--- config.mk ---
export PLATFORM = asap7
export DESIGN_NAME = sync_param_loadable_updown_counter
export DESIGN_NICKNAME = d
export VERILOG_FILES = /design/src/rtl/counter_pkg.sv /design/src/rtl/counter_boundary_detect.sv /design/src/rtl/sync_param_loadable_updown_counter.sv
export SDC_FILE = /design/constraint.sdc
export NUM_CORES = 1
export LEC_CHECK = 0
export CAP_MARGIN = 20
export CORE_AREA = 3 3 7.1 7.3
export CORNER = TC
export DETAILED_ROUTE_END_ITERATION = 8
export DIE_AREA = 0 0 10.1 10.3
export DONT_BUFFER_PORTS = 1
export PLACE_DENSITY = 0.49
export SLEW_MARGIN = 20
export SYNTH_ARGS = -nofsm -noshare
export SYNTH_HDL_FRONTEND = slang
export SYNTH_SLANG_ARGS = --single-unit
--- constraint.sdc ---
# times in ps, capacitances in fF
create_clock -name clk -period 250 [get_ports clk]
set_input_delay 37.5 -clock clk [delete_from_list [all_inputs] [get_ports clk]]
set_output_delay 37.5 -clock clk [all_outputs]
set_load 5 [all_outputs]
--- src/rtl/counter_pkg.sv ---
// Shared definitions for the counter family: direction encoding and load clamping.
package counter_pkg;

    localparam logic DIR_UP   = 1'b1;
    localparam logic DIR_DOWN = 1'b0;

    // Wide enough for any counter up to 32 bits; callers cast to and from their own width.
    localparam int unsigned CLAMP_W = 32;

    function automatic logic [CLAMP_W-1:0] clamp_load(input logic [CLAMP_W-1:0] value,
                                                      input logic [CLAMP_W-1:0] max);
        return (value > max) ? max : value;
    endfunction

endpackage

--- src/rtl/counter_boundary_detect.sv ---
// Flags when the count sits on the boundary for the current direction (MAX_VAL up, 0 down).
module counter_boundary_detect
    import counter_pkg::*;
#(
    parameter int unsigned WIDTH   = 4,
    parameter int unsigned MAX_VAL = 15
) (
    input  logic [WIDTH-1:0] q,
    input  logic             up_dn,
    output logic             at_bound
);

    localparam logic [WIDTH-1:0] MAX_Q = WIDTH'(MAX_VAL);

    always_comb begin
        at_bound = (up_dn == DIR_UP) ? (q == MAX_Q) : (q == '0);
    end

endmodule

--- src/rtl/sync_param_loadable_updown_counter.sv ---
// WIDTH-bit modulo-(MAX_VAL+1) loadable up/down counter with lookahead tc and wrap pulse.
// Define COUNTER_SATURATE_EN to hold at the boundary instead of wrapping.
module sync_param_loadable_updown_counter
    import counter_pkg::*;
#(
    parameter int unsigned WIDTH   = 4,
    parameter int unsigned MAX_VAL = 15
) (
    input  logic             clk,
    input  logic             rst,
    input  logic             load_en,
    input  logic [WIDTH-1:0] data,
    input  logic             en,
    input  logic             up_dn,
    output logic [WIDTH-1:0] q,
    output logic             tc,
    output logic             wrapped
);

    localparam logic [WIDTH-1:0] MAX_Q = WIDTH'(MAX_VAL);

    logic [WIDTH-1:0] count_q, count_d;
    logic             wrapped_q, wrapped_d;
    logic             at_bound;
    logic [WIDTH-1:0] load_val;

    counter_boundary_detect #(
        .WIDTH   (WIDTH),
        .MAX_VAL (MAX_VAL)
    ) u_bound (
        .q        (count_q),
        .up_dn    (up_dn),
        .at_bound (at_bound)
    );

    assign load_val = WIDTH'(clamp_load(CLAMP_W'(data), CLAMP_W'(MAX_VAL)));

    // Lookahead: high the cycle before a counting edge crosses the boundary.
    assign tc = en & ~load_en & at_bound;

    always_comb begin
        count_d = count_q;
        if (load_en) begin
            count_d = load_val;
        end else if (en) begin
            if (at_bound) begin
`ifdef COUNTER_SATURATE_EN
                count_d = count_q;
`else
                count_d = (up_dn == DIR_UP) ? '0 : MAX_Q;
`endif
            end else begin
                count_d = (up_dn == DIR_DOWN) ? count_q - 1'b1 : count_q + 1'b1;
            end
        end
    end

`ifdef COUNTER_SATURATE_EN
    assign wrapped_d = 1'b0;
`else
    assign wrapped_d = tc;
`endif

    always_ff @(posedge clk) begin
        if (!rst) begin
            count_q   <= '0;
            wrapped_q <= 1'b0;
        end else begin
            count_q   <= count_d;
            wrapped_q <= wrapped_d;
        end
    end

    assign q       = count_q;
    assign wrapped = wrapped_q;

endmodule

--- asap7_excerpts/config.mk ---
# Some lines of asap7/config.mk
# The design's config.mk overrides what is set with ?=.
export DONT_USE_CELLS          = *x1p*_ASAP7* *xp*_ASAP7*
export DONT_USE_CELLS          += SDF* ICG*
export IO_PLACER_H             ?= M4
export IO_PLACER_V             ?= M5
export MIN_ROUTING_LAYER       ?= M2
export MIN_CLK_ROUTING_LAYER   ?= M4
export MAX_ROUTING_LAYER       ?= M7
--- asap7_excerpts/tech.lef ---
# Some lines of asap7/lef/asap7_tech_1x_201209.lef
LAYER M1
  TYPE ROUTING ;
  DIRECTION VERTICAL ;
  PITCH 0.036 ;
  WIDTH 0.018 ;
END M1
LAYER M2
  TYPE ROUTING ;
  DIRECTION HORIZONTAL ;
  WIDTH 0.018 ;
  PITCH 0.045 0.036 ;
END M2
LAYER M3
  TYPE ROUTING ;
  DIRECTION VERTICAL ;
  PITCH 0.036 ;
  WIDTH 0.018 ;
END M3
LAYER M4
  TYPE ROUTING ;
  DIRECTION HORIZONTAL ;
  PITCH 0.048 ;
  WIDTH 0.024 ;
END M4
LAYER M5
  TYPE ROUTING ;
  DIRECTION VERTICAL ;
  PITCH 0.048 ;
  WIDTH 0.024 ;
END M5
LAYER M6
  TYPE ROUTING ;
  DIRECTION HORIZONTAL ;
  PITCH 0.064 ;
  WIDTH 0.032 ;
END M6
LAYER M7
  TYPE ROUTING ;
  DIRECTION VERTICAL ;
  PITCH 0.064 ;
  WIDTH 0.032 ;
  TYPE ROUTING ;
  DIRECTION VERTICAL ;
END M7
# Some lines of asap7/lef/asap7sc7p5t_28_R_1x_220121a.lef
SITE asap7sc7p5t
  CLASS CORE ;
  SIZE 0.054 BY 0.270 ;
END asap7sc7p5t
--- asap7_excerpts/setRC.tcl ---
# Some lines of asap7/setRC.tcl
# Resistance in kohm and capacitance in fF, per um of wire. Final timing uses extracted values instead.
set_layer_rc -layer M2 -resistance 4.62311E-02 -capacitance 1.84542E-01
set_layer_rc -layer M3 -resistance 3.63251E-02 -capacitance 1.53955E-01
set_layer_rc -layer M4 -resistance 2.03083E-02 -capacitance 1.89434E-01
set_layer_rc -layer M5 -resistance 1.93005E-02 -capacitance 1.71593E-01
set_layer_rc -layer M6 -resistance 1.18619E-02 -capacitance 1.76146E-01
set_layer_rc -layer M7 -resistance 1.25311E-02 -capacitance 1.47030E-01
set_wire_rc -signal -resistance 3.23151E-02 -capacitance 1.73323E-01
set_wire_rc -clock -resistance 5.13971E-02 -capacitance 1.44549E-01
--- asap7_excerpts/cells.lib ---
/* Excerpt of the cell library that the flow read, with its values unchanged. It holds, for a
   selection of cell families, the type with the most total area after synthesis of run 1. It also
   covers part of the worst setup path after layout of run 1. Some of that path's arcs have their
   delay table, with only the index points near the path's slews and loads. The other tables are
   samples, cut to their first index points. Units and nominal conditions, the same in each file,
   are given once. Everything else is left out. */
/* asap7/lib/NLDM/asap7sc7p5t_AO_RVT_TT_nldm_211120.lib.gz */
library (asap7sc7p5t_AO_RVT_TT_nldm_211120) {
  delay_model : table_lookup;
  capacitive_load_unit (1,ff);
  leakage_power_unit : "1pW";
  time_unit : "1ps";
  voltage_unit : "1V";
  nom_temperature : 25;
  nom_voltage : 0.7;
  operating_conditions (PVT_0P7V_25C) {
    process : 1;
    temperature : 25;
    voltage : 0.7;
  }
  cell (AO21x1_ASAP7_75t_R) {
    area : 0.08748;
    leakage_power () {
      value : 121.333;
    }
    pin (Y) {
      direction : output;
      function : "(A1 * A2) + (B)";
    }
    pin (A1) {
      direction : input;
      capacitance : 0.556025;
      rise_capacitance : 0.556025;
      fall_capacitance : 0.547479;
    }
    pin (A2) {
      direction : input;
      capacitance : 0.57002;
      rise_capacitance : 0.57002;
      fall_capacitance : 0.56961;
    }
    pin (B) {
      direction : input;
      capacitance : 0.570737;
      rise_capacitance : 0.56451;
      fall_capacitance : 0.570737;
    }
  }
}
/* asap7/lib/NLDM/asap7sc7p5t_INVBUF_RVT_TT_nldm_220122.lib.gz */
library (asap7sc7p5t_INVBUF_RVT_TT_nldm_211120) {
  lu_table_template (delay_template_7x7_x1) {
    variable_1 : input_net_transition;
    variable_2 : total_output_net_capacitance;
  }
  cell (BUFx6f_ASAP7_75t_R) {
    area : 0.1458;
    pin (Y) {
      direction : output;
      function : "A";
      timing () {
        related_pin : "A";
        timing_sense : positive_unate;
        timing_type : combinational;
        cell_rise (delay_template_7x7_x1) {
          index_1 ("10, 20");
          index_2 ("2.88, 5.76, 11.52");
          values ( \
            "16.4199, 18.8364, 23.095", \
            "19.7255, 22.1322, 26.3731" \
          );
        }
      }
    }
    pin (A) {
      direction : input;
      capacitance : 1.20287;
      rise_capacitance : 1.20169;
      fall_capacitance : 1.20287;
    }
  }
  cell (INVx2_ASAP7_75t_R) {
    area : 0.05832;
    pin (Y) {
      direction : output;
      function : "!A";
      timing () {
        related_pin : "A";
        timing_sense : negative_unate;
        timing_type : combinational;
        cell_rise (delay_template_7x7_x1) {
          index_1 ("20, 40, 80");
          index_2 ("1.44, 2.88");
          values ( \
            "11.0707, 14.8192", \
            "14.8689, 20.0835", \
            "20.0249, 27.2426" \
          );
        }
      }
    }
    pin (A) {
      direction : input;
      capacitance : 1.19281;
      rise_capacitance : 1.19281;
      fall_capacitance : 1.19161;
    }
  }
}
/* asap7/lib/NLDM/asap7sc7p5t_OA_RVT_TT_nldm_211120.lib.gz */
library (asap7sc7p5t_OA_RVT_TT_nldm_211120) {
  lu_table_template (delay_template_7x7_x1) {
    variable_1 : input_net_transition;
    variable_2 : total_output_net_capacitance;
  }
  cell (OA21x2_ASAP7_75t_R) {
    area : 0.10206;
    leakage_power () {
      value : 177.822;
    }
    pin (Y) {
      direction : output;
      function : "(A1 * B) + (A2 * B)";
      timing () {
        related_pin : "A2";
        timing_sense : positive_unate;
        timing_type : combinational;
        cell_rise (delay_template_7x7_x1) {
          index_1 ("5, 10, 20, 40");
          index_2 ("5.76, 11.52");
          values ( \
            "30.5242, 42.2934", \
            "31.9927, 43.7654", \
            "35.1427, 46.9353", \
            "40.6171, 52.3912" \
          );
        }
      }
    }
    pin (A1) {
      direction : input;
      capacitance : 0.554684;
      rise_capacitance : 0.547145;
      fall_capacitance : 0.554684;
    }
    pin (A2) {
      direction : input;
      capacitance : 0.584891;
      rise_capacitance : 0.583924;
      fall_capacitance : 0.584891;
    }
    pin (B) {
      direction : input;
      capacitance : 0.572654;
      rise_capacitance : 0.572654;
      fall_capacitance : 0.565111;
    }
  }
}
/* asap7/lib/NLDM/asap7sc7p5t_SEQ_RVT_TT_nldm_220123.lib */
library (asap7sc7p5t_SEQ_RVT_TT_nldm_220123) {
  lu_table_template (delay_template_7x7) {
    variable_1 : input_net_transition;
    variable_2 : total_output_net_capacitance;
  }
  power_lut_template (passive_power_template_7x1) {
    variable_1 : input_transition_time;
  }
  cell (DFFHQNx1_ASAP7_75t_R) {
    area : 0.2916;
    leakage_power () {
      value : 229.737;
    }
    pin (QN) {
      direction : output;
      function : "IQN";
      timing () {
        related_pin : "CLK";
        timing_sense : non_unate;
        timing_type : rising_edge;
        cell_fall (delay_template_7x7) {
          index_1 ("10, 20");
          index_2 ("0.72, 1.44, 2.88");
          values ( \
            "47.1353, 52.3665, 60.6831", \
            "50.4067, 55.6394, 63.9543" \
          );
        }
      }
    }
    pin (CLK) {
      direction : input;
      capacitance : 0.474736;
      rise_capacitance : 0.474467;
      fall_capacitance : 0.474736;
      internal_power () {
        when : "(!D * !QN)";
        fall_power (passive_power_template_7x1) {
          index_1 ("5, 10, 20");
          values ( \
            "0.573837, 0.570405, 0.564506" \
          );
        }
      }
    }
    pin (D) {
      direction : input;
      capacitance : 0.558822;
      rise_capacitance : 0.558822;
      fall_capacitance : 0.555706;
    }
    ff (IQN,IQNN) {
      clocked_on : "CLK";
      next_state : "!D";
    }
  }
}
/* asap7/lib/NLDM/asap7sc7p5t_SIMPLE_RVT_TT_nldm_211120.lib.gz */
library (asap7sc7p5t_SIMPLE_RVT_TT_nldm_211120) {
  lu_table_template (delay_template_7x7_x1) {
    variable_1 : input_net_transition;
    variable_2 : total_output_net_capacitance;
  }
  cell (AND2x2_ASAP7_75t_R) {
    area : 0.08748;
    leakage_power () {
      value : 149.786;
    }
    pin (Y) {
      direction : output;
      function : "(A * B)";
    }
    pin (A) {
      direction : input;
      capacitance : 0.483326;
      rise_capacitance : 0.483326;
      fall_capacitance : 0.470103;
    }
    pin (B) {
      direction : input;
      capacitance : 0.526322;
      rise_capacitance : 0.526025;
      fall_capacitance : 0.526322;
    }
  }
  cell (AND5x2_ASAP7_75t_R) {
    area : 0.2916;
    pin (Y) {
      direction : output;
      function : "(A * B * C * D * E)";
      timing () {
        related_pin : "B";
        timing_sense : positive_unate;
        timing_type : combinational;
        cell_rise (delay_template_7x7_x1) {
          index_1 ("10, 20");
          index_2 ("5.76, 11.52");
          values ( \
            "46.1304, 59.2539", \
            "48.5044, 61.6299" \
          );
        }
      }
    }
    pin (A) {
      direction : input;
      capacitance : 0.997415;
      rise_capacitance : 0.99156;
      fall_capacitance : 0.997415;
    }
    pin (B) {
      direction : input;
      capacitance : 0.948971;
      rise_capacitance : 0.948971;
      fall_capacitance : 0.914831;
    }
    pin (C) {
      direction : input;
      capacitance : 0.977818;
      rise_capacitance : 0.977818;
      fall_capacitance : 0.94302;
    }
    pin (D) {
      direction : input;
      capacitance : 0.947618;
      rise_capacitance : 0.947618;
      fall_capacitance : 0.90668;
    }
    pin (E) {
      direction : input;
      capacitance : 0.934934;
      rise_capacitance : 0.934934;
      fall_capacitance : 0.895598;
    }
  }
}
# The excerpt's cells in the synthesized netlist of run 1
# synth_cells_by_type
cell	count	area_um2
DFFHQNx1	5	1.458
OA21x2	5	0.510
AND2x2	5	0.437
AO21x1	5	0.437
INVx2	4	0.233
other types (14)	17	2.070
all cells	41	5.147

# Slew, load and delay along the final worst setup path of run 1
# Loads are pin plus wire capacitance. Wire resistance can move a delay away from a plain table lookup.
# layout_launch
kind	register to output
launch_clock_arrival_ps	35.6
# layout_path_arcs
cell	arc	edge_in_out	input_wire_delay_ps	in_slew_ps	fanout	output_load_fF	arc_delay_ps	out_arrival_ps
DFFHQNx1	CLK->QN	rise->fall	0.0	12.4	2	2.18	57.3	92.9
INVx2	A->Y	fall->rise	0.2	30.8	2	2.16	15.3	108.4
BUFx6f	A->Y	rise->rise	0.2	17.7	3	7.17	21.9	130.5
AND5x2	B->Y	rise->rise	0.3	15.7	1	0.86	36.3	167.0
OA21x2	A2->Y	rise->rise	0.1	14.3	2	6.61	34.7	201.9
# layout_capture
arrival_ps	202.7
t_required_ps	212.5
setup_slack_ps	9.8

==> qor.txt, run 1 <==
Internal - 0.0566 mW
Yosys cell types - 19
minimum clock period - 240 ps
R2R depth - 7
endpoints failing hold - 0
Cell Area, Synth - 5.15 sq um
Worst Path Required - 213 ps
HPWL after detailed placement - 116 microns
gpl congestion - 0.440
cell depth of the worst setup path - 4
nature of the critical path endpoint - primary output
Mapped Avg Cell Area - 0.126 sq um
Ys Warns - 1
die height - 10.3 microns
XOR/XNOR share of the synthesized area - 0.130
vias in the first global route - 404
sequential power share - 0.350
worst hold stages - 1
top post-synthesis cells by count - AND2x2, AO21x1, DFFHQNx1, OA21x2, INVx2
iteration count of the initial detailed-routing pass - 2
M2 Routed Length - 31 microns
gr usage total - 0.0174
area of the multi-input gates - 3.47 sq um
buffers and inverters on the worst path - 2
crit start category - flop
CP arrival - 203 ps
Worst Tran Pin Value - 57.7 ps
slew margin rel. - 0.820
cts hold-fix bufs - 0
Main synth FF type - DFFHQNx1
Routed Antenna Nets - 0
clock root buffer - BUFx2
CTS buffer count - 3
# diodes - 0
worst-case clock buffer depth - 2
M4 WL - 27 microns
Final period util - 0.961
CP max stage delay - 57 ps
Synth Instances - 41
CTS tree - built
unrepaired setup endpoints after global routing - no
Net Switching - 0.0242 mW
Clk network pwr share - 0.323
synth top area cells - DFFHQNx1, OA21x2, AND2x2, AO21x1, AND5x1
combinational power share - 0.327
Fmax - 4.16 GHz
CP max-delay cell - DFFHQNx1
grt total ovfl - 0
Crit Path Category - reg2out
I/O pin count - 15
WL M3 - 66 microns
worst hold path class - in2reg
Crit path max-delay family - flip-flops
pwr dens - 11100 nW/um^2
sequential-to-total area share from yosys stat - 0.283
clock skew - 1.18 ps
fin. max-slew vios - 0
Reg area - 1.46 sq um
simple-gate share of the synthesized area - 0.241
ratio of cells with drive above 1 in the final layout - 0.642
WL per Instance - 1.70 microns
compound-gate portion of the synthesized area - 0.229
input/output buffers - 0
largest family of logic cells by synthesized area - simple AND/OR/NAND/NOR gates
CP cell instances - INVx2 -> BUFx6f -> AND5x2 -> OA21x2
Worst setup startpoint - q[1]$_SDFFE_PN0P_
Power Total - 0.0808 mW
# setup viols final - 0
Detailed Route Iter0 Violations - 10
RR Startpoint - q[0]$_SDFFE_PN0P_
total wire length - 141 microns
Residual DRC - 0
first-pass GRT wire length - 210 microns
setup TNS - 0 ps
Initial Util - 0.314
setup ws final - 9.80 ps
Rows - 15
Final nets - 64
Max FO, Critical Path - 3
largest net degree at the start of global routing - 7
async set or reset register ratio after synthesis - 0
Hold Startpoint - rst
adder-cell share of the synthesized area - 0.0397
Layout area overhead - 41.4%
area leader, netlist - DFFHQNx1
#FFs+latches synth - 5
via count - 389
maxcap violations - 0
outcome - completed
Die Width - 10.1 microns
Synth Net Count - 51
P_leak - 5.99 nW
VDD IR max - 2.91 mV
H-tree levels - 1
die area - 104 sq um
Switching Fraction - 0.299
max layer used - M5
Place WS - 23.7 ps
clock-pin slew on the worst setup and hold paths - 13 ps
vias per cell - 4.69
Filler Cell Count - 91
clock latency on the worst-skew pair - 36 ps
core box area - 16.4 sq um
Yosys top cell area share - 0.283
# clock sinks - 5
## registers in the layout, indices dropped and copies added (netlist names)
register	count
q	4
wrapped	1
## stage by stage
stage	util	area [sq um]	instances	hold slack [ps]
after global placement	0.394	6.46	76	43.9
after floorplan	-	5.15	41	43.1
final	0.444	7.28	83	4.61
after global routing	0.444	7.28	83	1.79
after detailed placement	0.394	6.46	76	44.0
after CTS	0.420	6.90	81	4.28
## power by group through the flow
stage	Combinational (mW)	Sequential, mW	Clock [mW]
after global placement	0.0237	0.0289	0
after detailed placement	0.0238	0.0290	0
final	0.0264	0.0282	0.0261
after CTS	0.0249	0.0282	0.0261
after global routing	0.0276	0.0284	0.0278
after floorplan	0.0194	0.0289	0
## cells by family after synthesis
logic type | after synthesis
AOI/OAI and AO/OA | 12
xor gates and xnor gates | 4
adders and majority gates | 1
buffers and inverters | 7
DFF | 5
and+or+nand+nor | 12
## worst register-to-register path, stage by stage (launching register included)
cell,delay (ps)
DFFHQNx1,58
INVx2,13
BUFx3,21
FAx1,53
NAND2x1,21
OA211x2,29
AO21x1,16
AND2x2,19
## what timing repair did
action / CTS / global route
gates resized for setup: 2 / 2
pin swaps: 1 / 0
setup buffers: 1 / 2
setup endpoints to repair: 1 / 1
## layout by cell type, fill, tap and decap left out, drive strengths merged
master / n
BUF: 12
NOR2: 1
XNOR2: 2
OR2: 1
OA21: 5
AND5: 2
NOR3: 1
DFFHQN: 5
NAND2: 1
XOR2: 2
AO21: 5
FA: 1
INV: 7
OA211: 2
AND2: 6
## area by class of cell
class / instances / area share
multi-input combinational: 29 / 0.477
timing repair buffer: 8 / 0.108
inverter: 7 / 0.0541
sequential: 5 / 0.200
clock buffer: 4 / 0.0401
tap: 30 / 0.120
## routing by layer
| metal | vias to the layer above | GRT usage |
|---|---|---|
| M1 | 154 | - |
| M2 | 200 | 0.0211 |
| M3 | 23 | 0.0312 |
| M4 | 12 | 0.0232 |
| M5 | 0 | 0.0122 |
| M6 | 0 | 0 |
| M7 | - | 0 |
## worst paths after layout
| kind | to | slack [ps] |
|---|---|---|
| worst min register to register | q[2]$_SDFFE_PN0P_ | 97 |
| worst min-delay path | wrapped$_SDFF_PN0_ | 5 |
| worst max register to register | q[1]$_SDFFE_PN0P_ | 12 |
| worst max-delay path | tc | 10 |
No activity file was read; power rests on OpenSTA's default activity.
==> run 2: changes to the inputs <==
--- a/config.mk
+++ b/config.mk
@@ -12,5 +12,7 @@
 export DIE_AREA = 0 0 10.1 10.3
 export DONT_BUFFER_PORTS = 1
+export HOLD_SLACK_MARGIN = 8.0
 export PLACE_DENSITY = 0.49
+export SKIP_CTS_REPAIR_TIMING = 1
 export SLEW_MARGIN = 20
 export SYNTH_ARGS = -nofsm -noshare
==> constraint.sdc (replaced) <==
# times in ps, capacitances in fF
create_clock -name clk -period 250 [get_ports clk]
set_input_delay 37.5 -clock clk [delete_from_list [all_inputs] [get_ports clk]]
set_output_delay 37.5 -clock clk [all_outputs]
set_load 10 [all_outputs]
==> qor.txt, run 2 (same netlist as run 1, synthesis figures left out) <==
M4 WL - 23 microns (was 27 microns)
VDD IR max - 2.68 mV (was 2.91 mV)
Rows - 15 (unchanged)
slew margin rel. - 0.698 (was 0.820)
first-pass GRT wire length - 202 microns (was 210 microns)
CP arrival - 209 ps (was 203 ps)
CP max-delay cell - DFFHQNx1 (unchanged)
HPWL after detailed placement - 120 microns (was 116 microns)
CP endpoint - tc (unchanged)
Max FO, Critical Path - 3 (unchanged)
clock root buffer - BUFx2 (unchanged)
most common cell after layout, fill and taps aside - BUFx3 (unchanged)
Internal - 0.0581 mW (was 0.0566 mW)
Initial Util - 0.314 (unchanged)
gr usage total - 0.0165 (was 0.0174)
CTS buffer count - 3 (unchanged)
Final period util - 0.985 (was 0.961)
vias per cell - 4.49 (was 4.69)
nature of the critical path endpoint - primary output (unchanged)
worst hold path class - in2reg (unchanged)
via count - 395 (was 389)
clock latency on the worst-skew pair - 35 ps (was 36 ps)
Power Total - 0.0855 mW (was 0.0808 mW)
Post-Place Cell Area - 6.62 sq um (was 6.46 sq um)
max reg flops - 4 (unchanged)
Final nets - 69 (was 64)
vias in the first global route - 446 (was 404)
gpl congestion - 0.459 (was 0.440)
reg-to-reg critical path endpoint - q[1]$_SDFFE_PN0P_ (unchanged)
ratio of cells with drive above 1 in the final layout - 0.672 (was 0.642)
WL per Instance - 1.53 microns (was 1.70 microns)
sequential power share - 0.330 (was 0.350)
Switching Fraction - 0.321 (was 0.299)
# setup viols final - 0 (unchanged)
largest net degree at the start of global routing - 7 (unchanged)
max layer used - M5 (unchanged)
Post-Layout Inst Area - 7.52 sq um (was 7.28 sq um)
crit start category - flop (unchanged)
R2R depth - 7 (unchanged)
M2 Routed Length - 29 microns (was 31 microns)
Fin Hold WS - 16.7 ps (was 4.61 ps)
clock skew - 0.855 ps (was 1.18 ps)
CP max stage delay - 61 ps (was 57 ps)
P_leak - 6.74 nW (was 5.99 nW)
grt total ovfl - 0 (unchanged)
die area - 104 sq um (unchanged)
pwr dens - 11400 nW/um^2 (was 11100 nW/um^2)
WL M3 - 66 microns (unchanged)
Clk network pwr share - 0.302 (was 0.323)
cell depth of the worst setup path - 4 (unchanged)
I/O pin count - 15 (unchanged)
commonest cells after routing, fill and taps aside - BUFx3, AND2x2, OA21x2, AO21x1, BUFx2 (was BUFx3, AND2x2, OA21x2, AO21x1, DFFHQNx1)
setup TNS - 0 ps (unchanged)
# clock sinks - 5 (unchanged)
Worst Tran Pin Value - 96.8 ps (was 57.7 ps)
H-tree levels - 1 (unchanged)
Filler Cell Count - 115 (was 91)
CP cell instances - BUFx3 -> AND5x1 -> OA21x2 -> BUFx6f (was INVx2 -> BUFx6f -> AND5x2 -> OA21x2)
clock-pin slew on the worst setup and hold paths - 13 ps (about the same)
Routed Antenna Nets - 0 (unchanged)
maxcap violations - 0 (unchanged)
buffers and inverters on the worst path - 2 (unchanged)
fin. max-slew vios - 0 (unchanged)
Net Switching - 0.0274 mW (was 0.0242 mW)
# diodes - 0 (unchanged)
outcome - completed (unchanged)
Crit Path Category - reg2out (unchanged)
die height - 10.3 microns (unchanged)
CTS tree - built (unchanged)
Crit path max-delay family - flip-flops (unchanged)
Worst Path Required - 213 ps (about the same)
RR Startpoint - q[1]$_SDFFE_PN0P_ (was q[0]$_SDFFE_PN0P_)
worst-case clock buffer depth - 2 (unchanged)
final core utilization - 0.459 (was 0.444)
iteration count of the initial detailed-routing pass - 4 (was 2)
reg-to-reg slack, setup - 14 ps (was 12 ps)
Layout area overhead - 46.2% (was 41.4%)
endpoints failing hold - 0 (unchanged)
Residual DRC - 0 (unchanged)
minimum clock period - 246 ps (was 240 ps)
Worst setup startpoint - q[0]$_SDFFE_PN0P_ (was q[1]$_SDFFE_PN0P_)
input/output buffers - 0 (unchanged)
Die Width - 10.1 microns (unchanged)
Fmax - 4.06 GHz (was 4.16 GHz)
total wire length - 135 microns (was 141 microns)
unrepaired setup endpoints after global routing - yes (was no)
Detailed Route Iter0 Violations - 14 (was 10)
core box area - 16.4 sq um (unchanged)
combinational power share - 0.368 (was 0.327)
## run 2: changes by cell type in the layout (fill, tap and decap cells not counted)
cell      previous run  this run
DFFHQNx2             0         1
BUFx2                4         5
DFFHQNx1             5         4
AND5x1               1         2
BUFx3                6        11
AND5x2               1         0
BUFx4f               1         0
INVx2                4         3
INVx3                1         2
## run 2: area by class of cell
cell class / count / area, sq um / area share
Sequential cell: 5 / 1.47 / 0.196
Inverter: 7 / 0.408 / 0.0543
Clock buffer: 4 / 0.292 / 0.0388
Timing Repair Buffer: 13 / 1.18 / 0.157
Multi-Input combinational cell: 29 / 3.30 / 0.438
Tap cell: 30 / 0.875 / 0.116
## run 2: how the worst min path moves through the flow
stage / from / endpoint / slack, ps / depth (start not counted)
after floorplan: rst / wrapped$_SDFF_PN0_ / 43 / 1
after global placement: rst / wrapped$_SDFF_PN0_ / 44 / 1
after detailed placement: rst / wrapped$_SDFF_PN0_ / 44 / 1
after CTS: rst / wrapped$_SDFF_PN0_ / 4 / 1
after global routing: rst / q[3]$_SDFFE_PN0P_ / 15 / 2
final: rst / q[3]$_SDFFE_PN0P_ / 17 / 2
## run 2: power by group through the flow
stage / clock network, mW / logic (mW) / registers [mW]
after CTS: 0.0262 / 0.0280 / 0.0285
after global placement: 0 / 0.0278 / 0.0290
after detailed placement: 0 / 0.0280 / 0.0291
after floorplan: 0 / 0.0231 / 0.0289
after global routing: 0.0271 / 0.0328 / 0.0284
final: 0.0258 / 0.0315 / 0.0283
## run 2: routing by layer
layer	up-vias	global-route usage
M4	11	0.0212
M6	0	0
M3	21	0.0323
M1	164	-
M2	199	0.0144
M5	0	0.0152
M7	-	0
## run 2: worst reg2reg max path: stages, from the launching register on
cell and delay, ps:
DFFHQNx1 62, INVx2 14, BUFx3 21, FAx1 48, NAND2x1 19, OA211x2 28, AO21x1 16, AND2x2 19
## run 2: metrics by stage
step | worst slack (ps) | cells
final | 3.78 | 88
after global routing | -1.37 | 88
after CTS | -6.18 | 81
after detailed placement | 22.6 | 77
after global placement | 24.6 | 77
after floorplan | 0.417 | 41
==> run 3: changes to the inputs <==
- PLACE_DENSITY: 0.49 -> 0.52
- SYNTH_HIERARCHICAL: unset -> 1
- SYNTH_MINIMUM_KEEP_SIZE: unset -> 0
==> qor.txt, run 3 <==
Fin Hold WS - 17.3 ps (was 16.7 ps)
# setup viols final - 4 (was 0)
VDD IR max - 2.39 mV (was 2.68 mV)
worst-case clock buffer depth - 2 (unchanged)
pwr dens - 10800 nW/um^2 (was 11400 nW/um^2)
Worst Tran Pin Value - 97.4 ps (was 96.8 ps)
total wire length - 163 microns (was 135 microns)
most common cell after layout, fill and taps aside - BUFx3 (unchanged)
Detailed Route Iter0 Violations - 7 (was 14)
worst hold path class - in2reg (unchanged)
CTS tree - built (unchanged)
grt total ovfl - 0 (unchanged)
Residual DRC - 0 (unchanged)
Main synth FF type - DFFHQNx1 (unchanged)
Final period util - 1.12 (was 0.985)
I/O pin count - 15 (unchanged)
buffers and inverters on the worst path - 3 (was 2)
R2R depth - 8 (was 7)
#FFs+latches synth - 5 (unchanged)
Ys Warns - 33 (was 1)
M2 GRT Util - 0.0285 (was 0.0144)
Synth Net Count - 59 (was 51)
vias per cell - 4.84 (was 4.49)
Crit path max-delay family - simple AND/OR/NAND/NOR gates (was flip-flops)
Mapped Avg Cell Area - 0.116 sq um (was 0.126 sq um)
M3 Usage GRT - 0.0304 (was 0.0323)
slew margin rel. - 0.695 (was 0.698)
iteration count of the initial detailed-routing pass - 2 (was 4)
Crit Path Category - reg2out (unchanged)
gr usage total - 0.0185 (was 0.0165)
clock latency on the worst-skew pair - 36 ps (was 35 ps)
cell depth of the worst setup path - 6 (was 4)
setup ws final - -30.3 ps (was 3.78 ps)
via count - 503 (was 395)
unrepaired setup endpoints after global routing - yes (unchanged)
CP max-delay cell - DFFHQNx1 (unchanged)
Filler Cell Count - 98 (was 115)
Synth Instances - 49 (was 41)
busiest grt layer - M3 (unchanged)
placed cell count - 91 (was 77)
synth top area cells - DFFHQNx1, OA211x2, AND2x2, AND3x1, NAND2x1 (was DFFHQNx1, OA21x2, AND2x2, AO21x1, AND5x1)
top post-synthesis cells by count - OA211x2, DFFHQNx1, INVx1 (was AND2x2, AO21x1, DFFHQNx1, OA21x2, INVx2)
setup TNS - -64.0 ps (was 0 ps)
ratio of cells with drive above 1 in the final layout - 0.649 (was 0.672)
# diodes - 0 (unchanged)
Initial Util - 0.348 (was 0.314)
Routed Antenna Nets - 0 (unchanged)
clock skew - 1.39 ps (was 0.855 ps)
Final nets - 85 (was 69)
first-pass GRT wire length - 227 microns (was 202 microns)
maxcap violations - 0 (unchanged)
minimum clock period - 280 ps (was 246 ps)
nature of the critical path endpoint - primary output (unchanged)
Yosys cell types - 22 (was 19)
CP cell instances - INVx3 -> AND5x1 -> AO21x2 -> BUFx3 -> AND3x4 -> BUFx12f (was BUFx3 -> AND5x1 -> OA21x2 -> BUFx6f)
Max FO, Critical Path - 4 (was 3)
final core utilization - 0.556 (was 0.459)
Rows - 15 (unchanged)
worst hold stages - 1 (was 2)
clock root buffer - BUFx2 (unchanged)
async set or reset register ratio after synthesis - 0 (unchanged)
Power Total - 0.0988 mW (was 0.0855 mW)
commonest cells after routing, fill and taps aside - BUFx3, OA211x2, BUFx2, DFFHQNx1 (was BUFx3, AND2x2, OA21x2, AO21x1, BUFx2)
CP arrival - 243 ps (was 209 ps)
Layout area overhead - 59.8% (was 46.2%)
Cell Area, Synth - 5.70 sq um (was 5.15 sq um)
# clock sinks - 5 (unchanged)
core box area - 16.4 sq um (unchanged)
gpl congestion - 0.478 (was 0.459)
Global Route M4 Usage - 0.0196 (was 0.0212)
die area - 104 sq um (unchanged)
endpoints failing hold - 0 (unchanged)
area leader, netlist - DFFHQNx1 (unchanged)
Yosys top cell area share - 0.256 (was 0.283)
input/output buffers - 0 (unchanged)
HPWL after detailed placement - 134 microns (was 120 microns)
vias in the first global route - 451 (was 446)
CTS buffer count - 3 (unchanged)
clock-pin slew on the worst setup and hold paths - 13 ps (about the same)
sequential-to-total area share from yosys stat - 0.256 (was 0.283)
largest net degree at the start of global routing - 9 (was 7)
WL per Instance - 1.57 microns (was 1.53 microns)
violated checks - negative setup slack
die height - 10.3 microns (unchanged)
most frequent cell after synthesis - OA211x2
H-tree levels - 1 (unchanged)
Layout Cells excl Fill - 104 (was 88)
fin. max-slew vios - 0 (unchanged)
Fmax - 3.57 GHz (was 4.06 GHz)
crit start category - flop (unchanged)
outcome - finished, violations left (was completed)
max reg flops - 4 (unchanged)
CP max stage delay - 59 ps (was 61 ps)
Worst Path Required - 213 ps (about the same)
P_leak - 8.62 nW (was 6.74 nW)
Die Width - 10.1 microns (unchanged)
run 3: changes by cell type after synthesis, sizes merged, moves of 3 or more:
cell and delta:
AO21 -4, OA21 -4, OA211 +4, AND3 +3
INV +3, OR3 +3
run 3: cell type report:
class                      count  area (sq um)  area share
multi-input combinational     33          3.81       0.418
timing repair buffer          22          2.08       0.229
sequential                     5          1.46       0.160
tap                           30         0.875      0.0960
inverter                      10         0.598      0.0656
clock buffer                   4         0.292      0.0320
run 3: kinds of logic after synthesis:
logic type,after synthesis,synth area share
and+or+nand+nor,19,0.315
buffers and inverters,11,0.107
xor gates and xnor gates,3,0.0870
DFF,5,0.256
AOI/OAI and AO/OA,10,0.199
adders and majority gates,1,0.0358
run 3: path summary, 6_finish.rpt:
check	from	endpoint	slack [ps]
max reg2reg	q[1]$_SDFFE_PN0P_	q[1]$_SDFFE_PN0P_	-18
max	q[1]$_SDFFE_PN0P_	tc	-30
min reg2reg	q[3]$_SDFFE_PN0P_	q[3]$_SDFFE_PN0P_	109
min	data[1]	q[1]$_SDFFE_PN0P_	17
run 3: power by group:
group          internal [mW]  switching [mW]
Clock                 0.0160          0.0103
Combinational         0.0233          0.0216
Sequential            0.0260         0.00150
run 3: layer usage:
metal	vias to the layer above	wire length [microns]
M1	211	-
M6	0	0
M3	30	67
M5	0	17
M4	10	24
M7	-	0
M2	252	53
run 3: per-stage QoR:
step                setup slack (ps)  instance area, sq um
floorplan                      -28.6                  5.77
global placement               -7.89                  7.77
detailed placement             -8.03                  7.77
CTS                            -46.2                  8.06
global route                   -36.0                  9.11
finish                         -30.3                  9.11
